## src/rtl/pc_seq_pkg.sv

```systemverilog
// pc_seq_pkg: shared definitions for the PC sequencer.
//   stage_e        : stage encoding, also driven out on pc_sequencer.stage
//   nsel_e         : next-address source selected when entering UPDATE
//   DEFAULT_*      : default reset address and sequential increment
//   pick_nsel()    : priority encoder ret > call > jump > taken branch > seq
package pc_seq_pkg;

    typedef enum logic [2:0] {
        FETCH   = 3'd0,
        DECODE  = 3'd1,
        EXECUTE = 3'd2,
        MEM     = 3'd3,
        WB      = 3'd4,
        UPDATE  = 3'd5
    } stage_e;

    typedef enum logic [2:0] {
        SEQ  = 3'd0,
        BR   = 3'd1,
        JMP  = 3'd2,
        CALL = 3'd3,
        RET  = 3'd4
    } nsel_e;

    localparam logic [31:0] DEFAULT_RESET_PC = 32'h0000_0000;
    localparam logic [31:0] DEFAULT_PC_INCR  = 32'd4;

    function automatic nsel_e pick_nsel(input logic ret, input logic call,
                                        input logic jump, input logic branch,
                                        input logic taken);
        nsel_e sel;
        sel = SEQ;
        if (ret)                  sel = RET;
        else if (call)            sel = CALL;
        else if (jump)            sel = JMP;
        else if (branch && taken) sel = BR;
        return sel;
    endfunction

endpackage

```

## src/rtl/pc_sequencer_ras.sv

```systemverilog
// pc_ras: circular return-address stack.
//   clk, rst_n : clock, asynchronous active-low reset (empties the stack)
//   push       : write push_data as the new most-recent entry
//   pop        : discard the most-recent entry (ignored when empty)
//   push_data  : value to push
//   top        : most-recent entry (valid when !empty)
//   empty/full : occupancy flags
// A push when full overwrites the oldest entry and count stays at DEPTH.
// If push and pop arrive together, push wins (the sequencer never does this).
module pc_ras
    import pc_seq_pkg::*;
#(
    parameter int DEPTH = 4,
    parameter int W     = 32
) (
    input  logic         clk,
    input  logic         rst_n,
    input  logic         push,
    input  logic         pop,
    input  logic [W-1:0] push_data,
    output logic [W-1:0] top,
    output logic         empty,
    output logic         full
);

    localparam int PW = $clog2(DEPTH);
    localparam logic [PW-1:0] ONE     = 1;
    localparam logic [PW:0]   DEPTH_C = (PW+1)'(DEPTH);
    localparam logic [PW:0]   CNT_ONE = 1;

    logic [W-1:0]  mem [DEPTH];
    logic [PW-1:0] ptr;    // next slot to write; ptr-1 is the top
    logic [PW:0]   count;

    assign top   = mem[ptr - ONE];
    assign empty = (count == '0);
    assign full  = (count == DEPTH_C);

    always_ff @(posedge clk or negedge rst_n) begin
        if (!rst_n) begin
            ptr   <= '0;
            count <= '0;
            for (int i = 0; i < DEPTH; i++) begin
                mem[i] <= '0;
            end
        end else if (push) begin
            mem[ptr] <= push_data;
            ptr      <= ptr + ONE;
            if (!full) begin
                count <= count + CNT_ONE;
            end
        end else if (pop && !empty) begin
            ptr   <= ptr - ONE;
            count <= count - CNT_ONE;
        end
    end

endmodule

```

## src/rtl/pc_sequencer.sv

```systemverilog
// pc_sequencer: multi-cycle instruction sequencer driving the PC register.
//   clk, rst_n     : clock, asynchronous active-low reset
//   pc_in          : current PC from the PC register (latched in DECODE)
//   is_branch/is_jump/is_call/is_ret/has_mem/has_wb, imm_offset,
//   jump_target    : decode fields, latched on the DECODE -> EXECUTE edge
//   branch_taken   : ALU compare, latched on the edge leaving EXECUTE
//   mem_ready      : data memory done; MEM is left on an edge where it is 1
//   next_pc        : registered address for the PC register
//   disablepc      : registered hold, 0 only while in UPDATE
//   stage          : current stage (stage_e encoding)
//   ras_underflow  : sticky, set by a return with an empty RAS
module pc_sequencer
    import pc_seq_pkg::*;
#(
    parameter logic [31:0] RESET_PC  = DEFAULT_RESET_PC,
    parameter logic [31:0] PC_INCR   = DEFAULT_PC_INCR,
    parameter int          RAS_DEPTH = 4
) (
    input  logic        clk,
    input  logic        rst_n,
    input  logic [31:0] pc_in,
    input  logic        is_branch,
    input  logic        is_jump,
    input  logic        is_call,
    input  logic        is_ret,
    input  logic        has_mem,
    input  logic        has_wb,
    input  logic [31:0] imm_offset,
    input  logic [31:0] jump_target,
    input  logic        branch_taken,
    input  logic        mem_ready,
    output logic [31:0] next_pc,
    output logic        disablepc,
    output logic [2:0]  stage,
    output logic        ras_underflow
);

    stage_e state_q, state_d;

    // Latched decode fields
    logic [31:0] pc_q, imm_q, tgt_q;
    logic        br_q, jmp_q, call_q, ret_q, mem_q, wb_q, taken_q;

    logic        entering_update;
    logic        taken_eff;
    nsel_e       nsel;
    logic [31:0] pc_seq;
    logic [31:0] npc_d;
    logic        ras_push, ras_pop, set_uf;
    logic [31:0] ras_top;
    logic        ras_empty, ras_full;

    pc_ras #(.DEPTH(RAS_DEPTH), .W(32)) u_ras (
        .clk       (clk),
        .rst_n     (rst_n),
        .push      (ras_push),
        .pop       (ras_pop),
        .push_data (pc_seq),
        .top       (ras_top),
        .empty     (ras_empty),
        .full      (ras_full)
    );

    // Next-stage logic. mem_ready is a level "done" indication: MEM is left
    // on the first rising edge where it is sampled high.
    always_comb begin
        state_d = state_q;
        case (state_q)
            FETCH:   state_d = DECODE;
            DECODE:  state_d = EXECUTE;
            EXECUTE: state_d = mem_q ? MEM : (wb_q ? WB : UPDATE);
            MEM:     if (mem_ready) state_d = wb_q ? WB : UPDATE;
            WB:      state_d = UPDATE;
            UPDATE:  state_d = FETCH;
            default: state_d = UPDATE;
        endcase
    end

    assign entering_update = (state_d == UPDATE) && (state_q != UPDATE);

    // When EXECUTE goes straight to UPDATE, the compare result is being
    // latched on the same edge, so use the live input in that case.
    assign taken_eff = (state_q == EXECUTE) ? branch_taken : taken_q;
    assign nsel      = pick_nsel(ret_q, call_q, jmp_q, br_q, taken_eff);
    assign pc_seq    = pc_q + PC_INCR;

    always_comb begin
        npc_d    = pc_seq;
        ras_push = 1'b0;
        ras_pop  = 1'b0;
        set_uf   = 1'b0;
        case (nsel)
            RET: begin
                if (!ras_empty) begin
                    npc_d   = ras_top;
                    ras_pop = entering_update;
                end else begin
                    set_uf = 1'b1;
                end
            end
            CALL: begin
                npc_d    = tgt_q;
                ras_push = entering_update;
            end
            JMP:     npc_d = tgt_q;
            BR:      npc_d = pc_q + imm_q;
            default: npc_d = pc_seq;
        endcase
    end

    always_ff @(posedge clk or negedge rst_n) begin
        if (!rst_n) begin
            state_q       <= UPDATE;
            next_pc       <= RESET_PC;
            disablepc     <= 1'b0;
            ras_underflow <= 1'b0;
            pc_q          <= '0;
            imm_q         <= '0;
            tgt_q         <= '0;
            br_q          <= 1'b0;
            jmp_q         <= 1'b0;
            call_q        <= 1'b0;
            ret_q         <= 1'b0;
            mem_q         <= 1'b0;
            wb_q          <= 1'b0;
            taken_q       <= 1'b0;
        end else begin
            state_q   <= state_d;
            disablepc <= (state_d != UPDATE);
            if (state_q == DECODE) begin
                pc_q   <= pc_in;
                imm_q  <= imm_offset;
                tgt_q  <= jump_target;
                br_q   <= is_branch;
                jmp_q  <= is_jump;
                call_q <= is_call;
                ret_q  <= is_ret;
                mem_q  <= has_mem;
                wb_q   <= has_wb;
            end
            if (state_q == EXECUTE) begin
                taken_q <= branch_taken;
            end
            if (entering_update) begin
                next_pc <= npc_d;
                if (set_uf) begin
                    ras_underflow <= 1'b1;
                end
            end
        end
    end

    assign stage = state_q;

endmodule
```

## config.mk

```make
export PLATFORM = asap7
export DESIGN_NAME = pc_sequencer
export DESIGN_NICKNAME = d
export VERILOG_FILES = /design/src/rtl/pc_seq_pkg.sv /design/src/rtl/pc_sequencer_ras.sv /design/src/rtl/pc_sequencer.sv
export SDC_FILE = /design/constraint.sdc
export NUM_CORES = 1
export LEC_CHECK = 0
export BUFFER_PORTS_ARGS = -buffer_cell BUFx2_ASAP7_75t_R
export CAP_MARGIN = 20
export CORE_UTILIZATION = 45
export CORNER = TC
export DETAILED_ROUTE_END_ITERATION = 8
export GPL_ROUTABILITY_DRIVEN = 0
export HOLD_SLACK_MARGIN = 6.0
export PLACE_DENSITY = 0.69
export SKIP_CTS_REPAIR_TIMING = 1
export SLEW_MARGIN = 20
export SYNTH_ARGS = -nofsm -noshare
export SYNTH_HDL_FRONTEND = slang
export SYNTH_SLANG_ARGS = --single-unit
```

## constraint.sdc

```tcl
# times in ps, capacitances in fF
create_clock -name clk -period 510 [get_ports clk]
set_input_delay 25.5 -clock clk [delete_from_list [all_inputs] [get_ports clk]]
set_output_delay 25.5 -clock clk [all_outputs]
set_load 1 [all_outputs]
```

# [After elaboration in Yosys (flattened, before gate mapping)]
# Index checks and enable logic that the tools add are counted.
# Widths: inputs -> output; s select.
[classes] bitwise=2 mux=27 addsub=6 order_cmp=3 eq_ne=13 reduce_logical=11
[ops] cell="$bwmux 128" count=1
[ops] cell="$mux 32" count=4
[ops] cell="$pmux 32 s3" count=1
[ops] cell="$bmux 32 s2" count=1
[ops] cell="$demux 32 s2" count=1
[ops] cell="$add 32x3->32 const B" count=1
[ops] cell="$add 32x32->32" count=1
[ops] cell="$mux 3" count=6
[ops] cell="$pmux 3 s5" count=1
[ops] cell="$eq 3x2->1 const B" count=4
[ops] cell="$eq 3x3->1 const B" count=4
[ops] cell="$mux 1" count=8
[ops] cell="$mux 2" count=4
[ops] cell="$eq 3x1->1 const B" count=2
[ops] cell="$ge 3x3->1 const B" count=2
[ops] cell="$logic_not 3->1" count=2
[ops] cell="$ne 3x3->1 const B" count=2
[ops] cell="$not 2->3" count=2
[ops] cell="$logic_and 1x1->1" count=4
[ops] cell="$reduce_and 2->1" count=2
[ops] cell="$add 3x1->3 const B" count=1
[ops] cell="$lt 3x1->1 const B" count=1
[ops] cell="$sub 3x1->3 const B" count=1
[ops] cell="$add 2x1->2 const B" count=1
[ops] cell="5 further kinds" count=5
[word_totals] in_bits=106 wordCells=82 reg_bits=273

# [Longest topological paths before layout]
# Gate-level depths: netlist of the first run.
[depth] word_depth=12 mapped_depth=12 mapped_depth_nobuf=10

# [Modules after synthesis]
# Synthesis of the first run repeated with hierarchy kept, for this count alone.
[unflattened] hier_cells=1781 area_unflattened_um2=247.029
[modules_own_cells] mod="pc_sequencer" area_each_um2=142.971 n_inst=1 seq_area_each_um2=53.071 cells_each=1031
[modules_own_cells] mod="pc_ras" area_each_um2=104.057 n_inst=1 seq_area_each_um2=50.418 cells_each=750

# [Worst setup path before layout of the first run]
# No wires, ideal clock.
[synth_timing] kind="reg2reg" startpoint="reg pc_q[5]" endpoint="reg next_pc[30]" slack_ps=54.0 period_less_slack_ps=456.0 setup_ps=19.7 path_buffers=2 arrival_ps=436.3 path_stages_with_launch=11 required_time_ps=490.3 path_cell_list="DFFASRHQNx1 -> BUFx6f -> OR5x1 -> OR3x1 -> BUFx6f -> OR4x1 -> OR4x1 -> OR5x1 -> OA211x2 -> AOI22x1 -> AND3x2"
[synth_between] elab_chain_len=3
[synth_lines] element="start: declaration" line="pc_sequencer.sv:41" text="logic [31:0] pc_q, imm_q, tgt_q;"
[synth_lines] element="start signal: assignment" line="pc_sequencer.sv:131" text="pc_q <= pc_in;"
[synth_lines] element="$add 32x3->32" line="pc_sequencer.sv:85" text="assign pc_seq = pc_q + PC_INCR;"
[synth_lines] element="$mux 32" line="pc_sequencer.sv:94" text="if (!ras_empty) begin"
[synth_lines] element="$pmux 32 s3 (*)" line="pc_sequencer.sv:92" text="case (nsel)"
[synth_lines] element="end signal: assignment" line="pc_sequencer.sv:145" text="next_pc <= npc_d;"
[synth_lines] element="end: declaration" line="pc_sequencer.sv:32" text="output logic [31:0] next_pc,"
# Every way passes the cells marked *; elsewhere a longest branch is shown, timed or not.
# A chain may end at the register's enable or synchronous reset.

# [Final worst setup path of the first run]
[layout_timing] startpoint="reg state_q[0] (netlist: stage[0])" endpoint="reg u_ras.mem[110] (netlist name)"
[layout_rtl] element="start: declaration" line="pc_sequencer.sv:38" text="stage_e state_q, state_d;"
[layout_rtl] element="start signal: assignment" line="pc_sequencer.sv:128" text="state_q <= state_d;"
[layout_rtl] element="$eq 3x3->1, or another cell as far along" line="pc_sequencer.sv:68" text="case (state_q)"
[layout_rtl] element="$pmux 3 s5 (*)" line="pc_sequencer.sv:68"
[layout_rtl] element="net state_d[0]" line="pc_sequencer.sv:38"
[layout_rtl] element="$eq 3x3->1 (*)" line="pc_sequencer.sv:79" text="assign entering_update = (state_d == UPDATE) && (state_q != UPDATE);"
[layout_rtl] element="$logic_and 1x1->1 (*)" line="pc_sequencer.sv:79"
[layout_rtl] element="$mux 1 (*)" line="pc_sequencer.sv:92"
[layout_rtl] element="end signal: indexed assignment" line="pc_sequencer_ras.sv:47" text="mem[ptr] <= push_data;"
[layout_rtl] element="end: declaration" line="pc_sequencer_ras.sv:31" text="logic [W-1:0] mem [DEPTH];"
# The timed path passes the listed nets; every way through them passes the cells marked *.

==> out/results.ini, run 1 <==
[synth]
ys_seq_elements = 273
netlist.area_leader.share_pct = 42.88
ys_types = 40
ys.flop_type = DFFASRHQNx1
synth_area_leaders = DFFASRHQNx1 43%, AO21x1 10%, NOR2x1 6.1%, AND2x2 4.3%, BUFx2 3.5%
synth_area_per_cell_um2 = 0.1416
synth_async_sr_flop_share_pct = 100.0
netlist_instances = 1704
yosysSeqAreaShare_pct = 42.88
yosysWarnings = 1
syn_area_um2 = 241.4
synth_top_area_cell = DFFASRHQNx1

[global_route]
grt_max_degree = 100
track_usage_pct = 10.45
grt-ovfl-total = 0
grt_pass1_vias = 15207
grt_pass1_wl_mm = 8.571

[clock_tree]
cts_buffers = 17
cts_root_buffer = BUFx8
clk_path_buf_depth = 3
path_clk_slew_ps = 19
clock_sinks = 273
cts_tree = built
h-tree-depth = 1
insertion_delay_ps = 89

[setup_path]
crit_family = simple AND/OR/NAND/NOR gates
cp-start-kind = register
ff2ff_path_depth = 10
timing.rr.start = stage[0]
max_stage_delay_ps = 109
setup.worst_path.class = register to register
cp_cell_sequence = INVx1 > AND2x2 > OA211x2 > NOR2x1 > AND2x2 > INVx2 > BUFx3 > OR4x1 > AND2x2 > AO21x1
required_ps = 589
cp_num_buf_inv = 3
regToRegSetupSlack_ps = 40
cp_max_fo = 21
crit_path_top_delay_cell = OR4x1
rr_endpoint = u_ras.mem[110]
crit_path_end_kind = register
cpMostUsedCell = AND2x2
arrival_ps = 548

[power_and_ir_drop]
power.density_mw_per_mm2 = 15880
power.leakage_nw = 205.0
ir_drop_mv = 4.929

[cells_and_area]
fin_util_pct = 55.95
fill_cells = 2544
final_nets = 2517
final_cell_count_no_fill = 2591
diodes = 0
drive_above_1_share_pct = 41.92
area_growth_pct = 22.97
finish.instance_area_um2 = 296.8

[timing]
fin_crit_sh_pct = 92.11
setup_violations = 0
holdWs_ps = 5.780
relSlewSlack_pct = 16.43
fin_setup_tns_ps = 0
rsz0062_at_grt = no
fmax_mhz = 2129
tightest_slew_ps = 267.4
period_minus_slack_ps = 469.7
hold_violations = 0
skew_ps = 9.265
maxSlewViolCount = 0

[flow_run]
maxCapViolCount = 0

[placement]
dpl_cell_area_um2 = 264.0
dpl.cell_count = 2209
io_buffer_count = 142
dp_hpwl_mm = 4.075

[routing]
drtAntennaViolNets = 0
remaining_drc_errors = 0
drtIter0Drc = 570
routed_wl_mm = 6.031
drtPass1Iterations = 4
vias = 18884
wl_per_cell_um = 2.328
via_per_inst = 7.288

[die]
die_h_um = 25.16
start_util_pct = 45.50
core.rowCount = 85
fp.coreArea_um2 = 530.4
die-area_um2 = 633.0
io_pins = 143
die_x_um = 25.16

[outcome]
status = completed

[worst_hold_path]
hold_path_class = input pin to asynchronous set/reset pin

## through the flow
| step | total power, mW | setup WS, ps |
|---|---|---|
| floorplan | 3.634 | 53.96 |
| global placement | 3.986 | 60.63 |
| detailed placement | 4.008 | 49.86 |
| CTS | 4.506 | 44.94 |
| global route | 4.860 | 31.12 |
| finish | 4.714 | 40.25 |
## worst max path at each step
stage / from / endpoint / slack [ps] / depth (start not counted)
floorplan: pc_q[5] / next_pc[30] / 54 / 10
global route: stage[0] / u_ras.mem[106] / 31 / 10
global placement: stage[0] / u_ras.mem[106] / 61 / 10
detailed placement: stage[0] / u_ras.mem[110] / 50 / 10
finish: stage[0] / u_ras.mem[110] / 40 / 10
CTS: stage[0] / u_ras.mem[103] / 45 / 10
## synth_stat cells (30+ instances only)
master,n
DFFASRHQNx1,273
INVx1,142
OA211x2,55
NAND2x1,85
OAI21x1,30
AO21x1,276
OA21x2,56
OR2x2,51
AND2x2,118
AOI21x1,30
XNOR2x2,37
BUFx2,117
XOR2x2,45
NOR2x1,169
## worst min-delay path: cells and delay by family
kind | cells | cell delay (ps)
buf+inv | 5 | 100
## per-layer routing
metal / routed length (um) / vias to the layer above / track usage, %
M4: 696 / 142 / 1.904
M7: 0 / - / 0
M2: 2119 / 10486 / 26.11
M5: 136 / 0 / 1.687
M3: 3079 / 1355 / 21.25
M1: - / 6901 / -
M6: 0 / 0 / 0
## power breakdown
group / switching [mW] / total [mW] / internal (mW)
logic: 1.38 / 2.85 / 1.46
clock network: 0.244 / 0.500 / 0.256
registers: 0.295 / 1.37 / 1.07
total: 1.92 / 4.71 / 2.79
## registers in the layout (all words and copies together) (netlist names)
| name | count |
|---|---|
| wb_q | 1 |
| disablepc | 1 |
| jmp_q | 1 |
| stage | 3 |
| call_q | 1 |
| mem_q | 1 |
| tgt_q | 32 |
| pc_q | 32 |
| imm_q | 32 |
| br_q | 1 |
| u_ras.mem | 128 |
| ras_underflow | 1 |
| taken_q | 1 |
| u_ras.count | 3 |
| u_ras.ptr | 2 |
| ret_q | 1 |
| next_pc | 32 |
## kinds of logic (layout without fill, tap and decap cells)
logic type / after synthesis / after routing / synth area share, %
compound gates: 536 / 536 / 24.32
other cells: 1 / 273 / 0.01812
flops: 273 / 273 / 42.88
buf+inv: 266 / 711 / 6.446
simple gates: 519 / 519 / 19.39
xor+xnor: 82 / 82 / 5.449
fa+ha+maj: 27 / 27 / 1.498
## cell type report
cell class	count	area, um^2	area share (%)
Clock inverter	8	1.094	0.3684
Timing Repair Buffer	539	40.85	13.77
Tie cell	273	11.94	4.023
Multi-Input combinational cell	1164	122.3	41.20
Sequential cell	273	103.5	34.87
Clock buffer	22	5.949	2.004
Tap cell	170	4.957	1.670
Inverter	142	6.240	2.103
## placed cells by master (no fill, tap or decap), types with 7 or more instances in the layout
| cell | count |
|---|---|
| BUFx16f | 14 |
| OR3x1 | 20 |
| OA22x2 | 13 |
| AO21x1 | 276 |
| OA222x2 | 12 |
| OAI21x1 | 30 |
| BUFx8 | 8 |
| OR4x1 | 26 |
| XNOR2x2 | 37 |
| AO31x2 | 9 |
| TIEHIx1 | 273 |
| AO211x2 | 8 |
| NAND2x1 | 85 |
| OR2x2 | 51 |
| BUFx3 | 34 |
| AOI22x1 | 7 |
| NAND3x1 | 9 |
| AO221x1 | 15 |
| AOI21x1 | 30 |
| OA211x2 | 55 |
| MAJx2 | 26 |
| INVx1 | 140 |
| BUFx6f | 10 |
| OA21x2 | 56 |
| BUFx2 | 492 |
| XOR2x2 | 45 |
| AND2x2 | 118 |
| AO222x2 | 9 |
| AND3x1 | 24 |
| NOR2x1 | 169 |
| AND4x1 | 8 |
| DFFASRHQNx1 | 273 |
Note: power is estimated with default switching activity, not from simulation.
==> run 2: changes to the inputs <==
--- a/config.mk
+++ b/config.mk
@@ -5,6 +5,7 @@
 export SDC_FILE = /design/constraint.sdc
 export NUM_CORES = 1
 export LEC_CHECK = 0
+export ABC_AREA = 1
 export BUFFER_PORTS_ARGS = -buffer_cell BUFx2_ASAP7_75t_R
 export CAP_MARGIN = 20
 export CORE_UTILIZATION = 45
@@ -12,7 +13,7 @@
 export DETAILED_ROUTE_END_ITERATION = 8
 export GPL_ROUTABILITY_DRIVEN = 0
 export HOLD_SLACK_MARGIN = 6.0
-export PLACE_DENSITY = 0.69
+export PLACE_DENSITY = 0.76
 export SKIP_CTS_REPAIR_TIMING = 1
 export SLEW_MARGIN = 20
 export SYNTH_ARGS = -nofsm -noshare
==> out/results.ini, run 2 <==
[outcome]
status = completed  ; unchanged

[timing]
maxSlewViolCount = 0  ; unchanged
rsz0062_at_grt = no  ; unchanged
hold_violations = 0  ; unchanged
fin_setup_tns_ps = 0  ; unchanged
tightest_slew_ps = 243.5  ; was 267.4 ps
fin_crit_sh_pct = 83.17  ; was 92.11%
setup_slack_ps = 85.81  ; was 40.25 ps
fmax_mhz = 2357  ; was 2129 MHz
period_minus_slack_ps = 424.2  ; was 469.7 ps
skew_ps = 8.825  ; was 9.265 ps
relSlewSlack_pct = 23.90  ; was 16.43%
setup_violations = 0  ; unchanged
holdWs_ps = 8.561  ; was 5.780 ps

[setup_path]
cp_num_buf_inv = 3  ; unchanged
cp_max_fo = 31  ; was 21
required_ps = 574  ; was 589 ps
max_stage_delay_ps = 104  ; was 109 ps
crit_family = buffers and inverters  ; was simple AND/OR/NAND/NOR gates
setup.worst_path.class = register to register  ; unchanged
arrival_ps = 488  ; was 548 ps
crit_path_top_delay_cell = DFFASRHQNx1  ; was OR4x1
cp_cell_sequence = INVx1 > NAND2x1 > BUFx3 > NOR2x2 > BUFx6f > AND2x2 > AOI21x1  ; was INVx1 > AND2x2 > OA211x2 > NOR2x1 > AND2x2 > INVx2 > BUFx3 > OR4x1 > AND2x2 > AO21x1
cp-start-kind = register  ; unchanged
crit_path_end_kind = register  ; unchanged

[power_and_ir_drop]
ir_drop_mv = 5.787  ; was 4.929 mV
power.leakage_nw = 207.2  ; was 205.0 nW
power.density_mw_per_mm2 = 16170  ; was 15880 mW/mm^2
p_int_mw = 2.746  ; was 2.792 mW
power.share.combinational_pct = 60.1  ; was 60.4%
p_sw_mw = 2.285  ; was 1.923 mW
switching_share_pct = 45.42  ; was 40.78%
clockPowerShare_pct = 9.9  ; was 10.6%
seqPwrFrac_pct = 29.9  ; was 29.0%

[routing]
drtAntennaViolNets = 0  ; unchanged
m3WireLength_mm = 3.281  ; was 3.079 mm
wl_m4_um = 651  ; was 696 um
wl_m2_mm = 2.127  ; was 2.119 mm
remaining_drc_errors = 0  ; unchanged
via_per_inst = 7.088  ; was 7.288
routed_wl_mm = 6.246  ; was 6.031 mm
wl_per_cell_um = 2.247  ; was 2.328 um
drtIter0Drc = 524  ; was 570
vias = 19705  ; was 18884
drtPass1Iterations = 4  ; unchanged

[clock_tree]
path_clk_slew_ps = 18  ; was 19 ps
cts_tree = built  ; unchanged
cts_buffers = 17  ; unchanged
insertion_delay_ps = 87  ; was 89 ps
cts_root_buffer = BUFx8  ; unchanged
clock_sinks = 273  ; unchanged
h-tree-depth = 1  ; unchanged
clk_path_buf_depth = 3  ; unchanged

[synth]
yosysWarnings = 1  ; unchanged
synthMostInstantiatedCell = NOR2x1  ; was AO21x1
netlist.area_leader.share_pct = 40.28  ; was 42.88%
ys_seq_elements = 273  ; unchanged
synth_top_area_cell = DFFASRHQNx1  ; unchanged
synthTopCellsByCount = 379 x NOR2x1, 273 x DFFASRHQNx1, 240 x AO21x1  ; was 276 x AO21x1, 273 x DFFASRHQNx1, 169 x NOR2x1
yosysSeqAreaShare_pct = 40.28  ; was 42.88%
ys_types = 38  ; was 40
synth_area_per_cell_um2 = 0.1351  ; was 0.1416 um^2
ys.flop_type = DFFASRHQNx1  ; unchanged
synth_area_leaders = DFFASRHQNx1 40%, NOR2x1 13%, AO21x1 8.2%, AOI21x1 5.9%, OAI21x1 4.9%  ; was DFFASRHQNx1 43%, AO21x1 10%, NOR2x1 6.1%, AND2x2 4.3%, BUFx2 3.5%
syn_area_um2 = 256.9  ; was 241.4 um^2
synth_async_sr_flop_share_pct = 100.0  ; unchanged
netlist_instances = 1902  ; was 1704

[cells_and_area]
diodes = 0  ; unchanged
layout_common_cells = 483 x BUFx2, 379 x NOR2x1, 273 x DFFASRHQNx1, 273 x TIEHIx1, 240 x AO21x1  ; was 492 x BUFx2, 276 x AO21x1, 273 x DFFASRHQNx1, 273 x TIEHIx1, 169 x NOR2x1
largest-register = u_ras.mem  ; unchanged
fill_cells = 2653  ; was 2544
fin_util_pct = 54.85  ; was 55.95%
final_nets = 2701  ; was 2517
largest_reg_flops = 128  ; unchanged
final_common_cell = BUFx2  ; unchanged
drive_above_1_share_pct = 29.92  ; was 41.92%
area_growth_pct = 21.07  ; was 22.97%

[die]
die_h_um = 25.90  ; was 25.16 um
io_pins = 143  ; unchanged
start_util_pct = 45.31  ; was 45.50%
fp.coreArea_um2 = 567.1  ; was 530.4 um^2
die_x_um = 25.90  ; was 25.16 um
die-area_um2 = 670.6  ; was 633.0 um^2
core.rowCount = 88  ; was 85

[global_route]
track_usage_pct = 10.27  ; was 10.45%
grt_pass1_wl_mm = 8.893  ; was 8.571 mm
grt_pass1_vias = 16554  ; was 15207
grt_max_degree = 105  ; was 100
grt-ovfl-total = 0  ; unchanged

[placement]
io_buffer_count = 142  ; unchanged
pre_cts_slack_ps = 96.35  ; was 49.86 ps
dp_hpwl_mm = 4.441  ; was 4.075 mm

[worst_hold_path]
hold_path_class = input pin to register  ; was input pin to asynchronous set/reset pin

[flow_run]
maxCapViolCount = 0  ; unchanged

## run 2: layout make-up
class	instances	area (um^2)	share of cell area, %
Tie cell	273	11.94	3.839
Timing Repair Buffer	516	39.03	12.55
Inverter	173	7.757	2.493
Tap cell	176	5.132	1.650
Sequential cell	273	103.5	33.27
Clock buffer	26	6.474	2.081
Multi-Input combinational cell	1340	136.7	43.95
Clock inverter	3	0.5249	0.1687
## run 2: power by group through the flow
stage          Combinational, mW  Clock (mW)  Sequential (mW)
3_3_place_gp                2.74           0             1.51
6_report                    3.03       0.500             1.51
3_5_place_dp                2.77           0             1.51
5_1_grt                     3.15       0.517             1.53
4_1_cts                     2.78       0.499             1.50
2_1_floorplan               2.57           0             1.35
## run 2: cells by family (layout without fill, tap and decap cells)
kind of cell | after synthesis | in the layout | synth area share (%)
flops | 273 | 273 | 40.28
compound gates | 587 | 587 | 24.47
other cells | 1 | 273 | 0.01702
simple gates | 669 | 669 | 23.48
xor+xnor | 83 | 83 | 5.181
buf+inv | 288 | 718 | 6.492
fa+ha+maj | 1 | 1 | 0.07944
## run 2: worst paths after layout
| check | startpoint | to | slack, ps | cells past startpoint |
|---|---|---|---|---|
| max | u_ras.ptr[1] | u_ras.mem[51] | 86 | 7 |
| min | imm_offset[28] | imm_q[28] | 9 | 5 |
| max reg2reg | u_ras.ptr[1] | u_ras.mem[51] | 86 | 7 |
| min reg2reg | u_ras.mem[76] | u_ras.mem[76] | 56 | 1 |
| max in group asynchronous | rst_n | tgt_q[14] | 346 | 6 |
| min in group asynchronous | rst_n | u_ras.mem[56] | 11 | 5 |
## run 2: through the flow
stage	cells	area, um^2	power [mW]
floorplan	2174	268.8	3.917
global placement	2410	278.9	4.247
detailed placement	2410	278.9	4.284
CTS	2439	285.9	4.779
global route	2780	311.1	5.189
finish	2780	311.1	5.031
## run 2: worst reg2reg max path: cells and delay by family, from the launching register on
kind            cells  stage delay (ps)
compound gates      1               12
buf+inv             3              156
flops               1              104
simple gates        3              131
## run 2: metal layers
metal  GRT usage [%]  up-vias  part of all wire [%]
M1                 -     7309                     -
M2             24.31    10887                    34
M3             21.96     1348                    53
M4             1.753      159                    10
M5             1.891        2                   3.0
M6                 0        0                     0
M7                 0        -                     0
==> run 3: changes to the inputs <==
--- a/config.mk
+++ b/config.mk
@@ -5,7 +5,7 @@
 export SDC_FILE = /design/constraint.sdc
 export NUM_CORES = 1
 export LEC_CHECK = 0
-export ABC_AREA = 1
+export ABC_AREA = 0
 export BUFFER_PORTS_ARGS = -buffer_cell BUFx2_ASAP7_75t_R
 export CAP_MARGIN = 20
 export CORE_UTILIZATION = 45
@@ -13,7 +13,7 @@
 export DETAILED_ROUTE_END_ITERATION = 8
 export GPL_ROUTABILITY_DRIVEN = 0
 export HOLD_SLACK_MARGIN = 6.0
-export PLACE_DENSITY = 0.76
+export PLACE_DENSITY = 0.77
 export SKIP_CTS_REPAIR_TIMING = 1
 export SLEW_MARGIN = 20
 export SYNTH_ARGS = -nofsm -noshare
==> constraint.sdc (replaced) <==
# times in ps, capacitances in fF
create_clock -name clk -period 430 [get_ports clk]
set_input_delay 21.5 -clock clk [delete_from_list [all_inputs] [get_ports clk]]
set_output_delay 21.5 -clock clk [all_outputs]
set_load 1 [all_outputs]
==> out/results.ini, run 3 (synthesized netlist as in run 1, its figures left out) <==
[outcome]
status = completed  ; unchanged

[clock_tree]
cts_root_buffer = BUFx8  ; unchanged
cts_tree = built  ; unchanged
insertion_delay_ps = 87  ; about the same
clk_path_buf_depth = 3  ; unchanged
path_clk_slew_ps = 18  ; about the same
clock_sinks = 273  ; unchanged
cts_buffers = 16  ; was 17
h-tree-depth = 1  ; unchanged

[power_and_ir_drop]
p_sw_mw = 2.290  ; was 2.285 mW
power.density_mw_per_mm2 = 18780  ; was 16170 mW/mm^2
power.leakage_nw = 209.7  ; was 207.2 nW
finalPower_mw = 5.618  ; was 5.031 mW
power.share.combinational_pct = 62.2  ; was 60.1%
clockPowerShare_pct = 9.5  ; was 9.9%
ir_drop_mv = 6.768  ; was 5.787 mV
seqPwrFrac_pct = 28.3  ; was 29.9%
p_int_mw = 3.328  ; was 2.746 mW
switching_share_pct = 40.76  ; was 45.42%

[setup_path]
setup.worst_path.class = register to register  ; unchanged
cp_num_buf_inv = 3  ; unchanged
crit_family = simple AND/OR/NAND/NOR gates  ; was buffers and inverters
max_stage_delay_ps = 78  ; was 104 ps
cpMostUsedCell = NOR2x1
crit_path_end_kind = register  ; unchanged
arrival_ps = 477  ; was 488 ps
required_ps = 492  ; was 574 ps
crit_path_top_delay_cell = DFFASRHQNx1  ; unchanged
cp_max_fo = 27  ; was 31
cp_cell_sequence = INVx1 > AND3x1 > OA211x2 > NOR2x1 > AND2x2 > INVx2 > NOR2x1 > AND3x1 > BUFx3 > NOR2x1 > AO21x1  ; was INVx1 > NAND2x1 > BUFx3 > NOR2x2 > BUFx6f > AND2x2 > AOI21x1
cp-start-kind = register  ; unchanged

[cells_and_area]
final_common_cell = BUFx2  ; unchanged
final_nets = 2550  ; was 2701
fill_cells = 2345  ; was 2653
largest_reg_flops = 128  ; unchanged
drive_above_1_share_pct = 42.59  ; was 29.92%
finish.instance_area_um2 = 299.2  ; was 311.1 um^2
final_cell_count_no_fill = 2619  ; was 2780
diodes = 0  ; unchanged
area_growth_pct = 23.98  ; was 21.07%
layout_common_cells = 491 x BUFx2, 276 x AO21x1, 273 x DFFASRHQNx1, 273 x TIEHIx1, 169 x NOR2x1  ; was 483 x BUFx2, 379 x NOR2x1, 273 x DFFASRHQNx1, 273 x TIEHIx1, 240 x AO21x1
fin_util_pct = 56.42  ; was 54.85%
largest-register = u_ras.mem  ; unchanged

[timing]
setup_violations = 0  ; unchanged
rsz0062_at_grt = no  ; unchanged
setup_slack_ps = 14.41  ; was 85.81 ps
tightest_slew_ps = 191.6  ; was 243.5 ps
holdWs_ps = 7.551  ; was 8.561 ps
hold_violations = 0  ; unchanged
maxSlewViolCount = 0  ; unchanged
skew_ps = 9.476  ; was 8.825 ps
fmax_mhz = 2406  ; was 2357 MHz
fin_crit_sh_pct = 96.65  ; was 83.17%
fin_setup_tns_ps = 0  ; unchanged
relSlewSlack_pct = 40.11  ; was 23.90%
period_minus_slack_ps = 415.6  ; was 424.2 ps

[die]
start_util_pct = 45.50  ; was 45.31%
die_h_um = 25.16  ; was 25.90 um
io_pins = 143  ; unchanged
die_x_um = 25.16  ; was 25.90 um
core.rowCount = 85  ; was 88
fp.coreArea_um2 = 530.4  ; was 567.1 um^2
die-area_um2 = 633.0  ; was 670.6 um^2

[routing]
vias = 19255  ; was 19705
via_per_inst = 7.352  ; was 7.088
wl_per_cell_um = 2.365  ; was 2.247 um
drtIter0Drc = 503  ; was 524
routed_wl_mm = 6.195  ; was 6.246 mm
drtPass1Iterations = 4  ; unchanged
drtAntennaViolNets = 0  ; unchanged
remaining_drc_errors = 0  ; unchanged

[global_route]
busiest_layer = M2  ; unchanged
grt_max_degree = 150  ; was 105
grtUsagem4_pct = 2.432  ; was 1.753%
grt-ovfl-total = 0  ; unchanged
track_usage_pct = 10.55  ; was 10.27%
grt_pass1_vias = 15824  ; was 16554
use_m2_pct = 24.32  ; was 24.31%
grt_pass1_wl_mm = 8.685  ; was 8.893 mm
use_m3_pct = 22.55  ; was 21.96%

[placement]
dpl.cell_count = 2244  ; was 2410
dpl_cell_area_um2 = 267.1  ; was 278.9 um^2
io_buffer_count = 142  ; unchanged
pre_cts_slack_ps = 17.24  ; was 96.35 ps
dp_hpwl_mm = 4.168  ; was 4.441 mm

[worst_hold_path]
hold_path_class = input pin to register  ; unchanged

[flow_run]
maxCapViolCount = 0  ; unchanged

-- run 3: cell count changes in the layout (fill, tap and decap cells not counted), sizes merged, moves of 20 or more --
cell,delta
OA21,+35
OR3,-20
NOR2,-212
MAJ,+26
NAND2,-46
AOI21,-100
BUF,+51
AND2,+63
INV,-29
OA211,+55
OA22,-29
OR2,+51
OAI21,-79
-- run 3: per-layer routing --
layer | vias up | wire [um]
M2 | 10555 | 1940
M5 | 2 | 166
M7 | - | 0
M3 | 1574 | 3262
M4 | 162 | 822
M6 | 0 | 3
M1 | 6962 | -
-- run 3: path summary, 6_finish.rpt --
| kind | startpoint | end | slack, ps | depth (start not counted) |
|---|---|---|---|---|
| worst max-delay path | stage[1] | u_ras.mem[4] | 14 | 11 |
| max in group asynchronous | rst_n | u_ras.mem[25] | 224 | 8 |
| worst min-delay path | pc_in[17] | pc_q[17] | 8 | 5 |
| min in group asynchronous | rst_n | u_ras.mem[73] | 13 | 5 |
| worst min register to register | u_ras.mem[96] | u_ras.mem[96] | 58 | 1 |
| worst max register to register | stage[1] | u_ras.mem[4] | 14 | 11 |
-- run 3: worst register-to-register path, stage delays in order (launching register included) --
cell and delay, ps:
DFFASRHQNx1 78, INVx1 35, AND3x1 32, OA211x2 27, NOR2x1 12, AND2x2 26, INVx2 24, NOR2x1 34
AND3x1 32, BUFx3 47, NOR2x1 25, AO21x1 20
-- run 3: final cells by class --
cell class	instances	area, um^2	share of cell area [%]
Clock buffer	20	5.438	1.817
Clock inverter	4	0.3791	0.1267
Inverter	142	6.226	2.080
Multi-Input combinational cell	1164	122.3	40.86
Sequential cell	273	103.5	34.58
Tap cell	170	4.957	1.657
Tie cell	273	11.94	3.990
Timing Repair Buffer	573	44.53	14.88
-- run 3: power by group through the flow --
| stage | sequential [mW] | clock (mW) | combinational, mW |
|---|---|---|---|
| after floorplan | 1.52 | 0 | 2.79 |
| after global routing | 1.61 | 0.554 | 3.62 |
| after detailed placement | 1.60 | 0 | 3.22 |
| after global placement | 1.60 | 0 | 3.18 |
| after CTS | 1.59 | 0.534 | 3.23 |
| final | 1.59 | 0.533 | 3.49 |
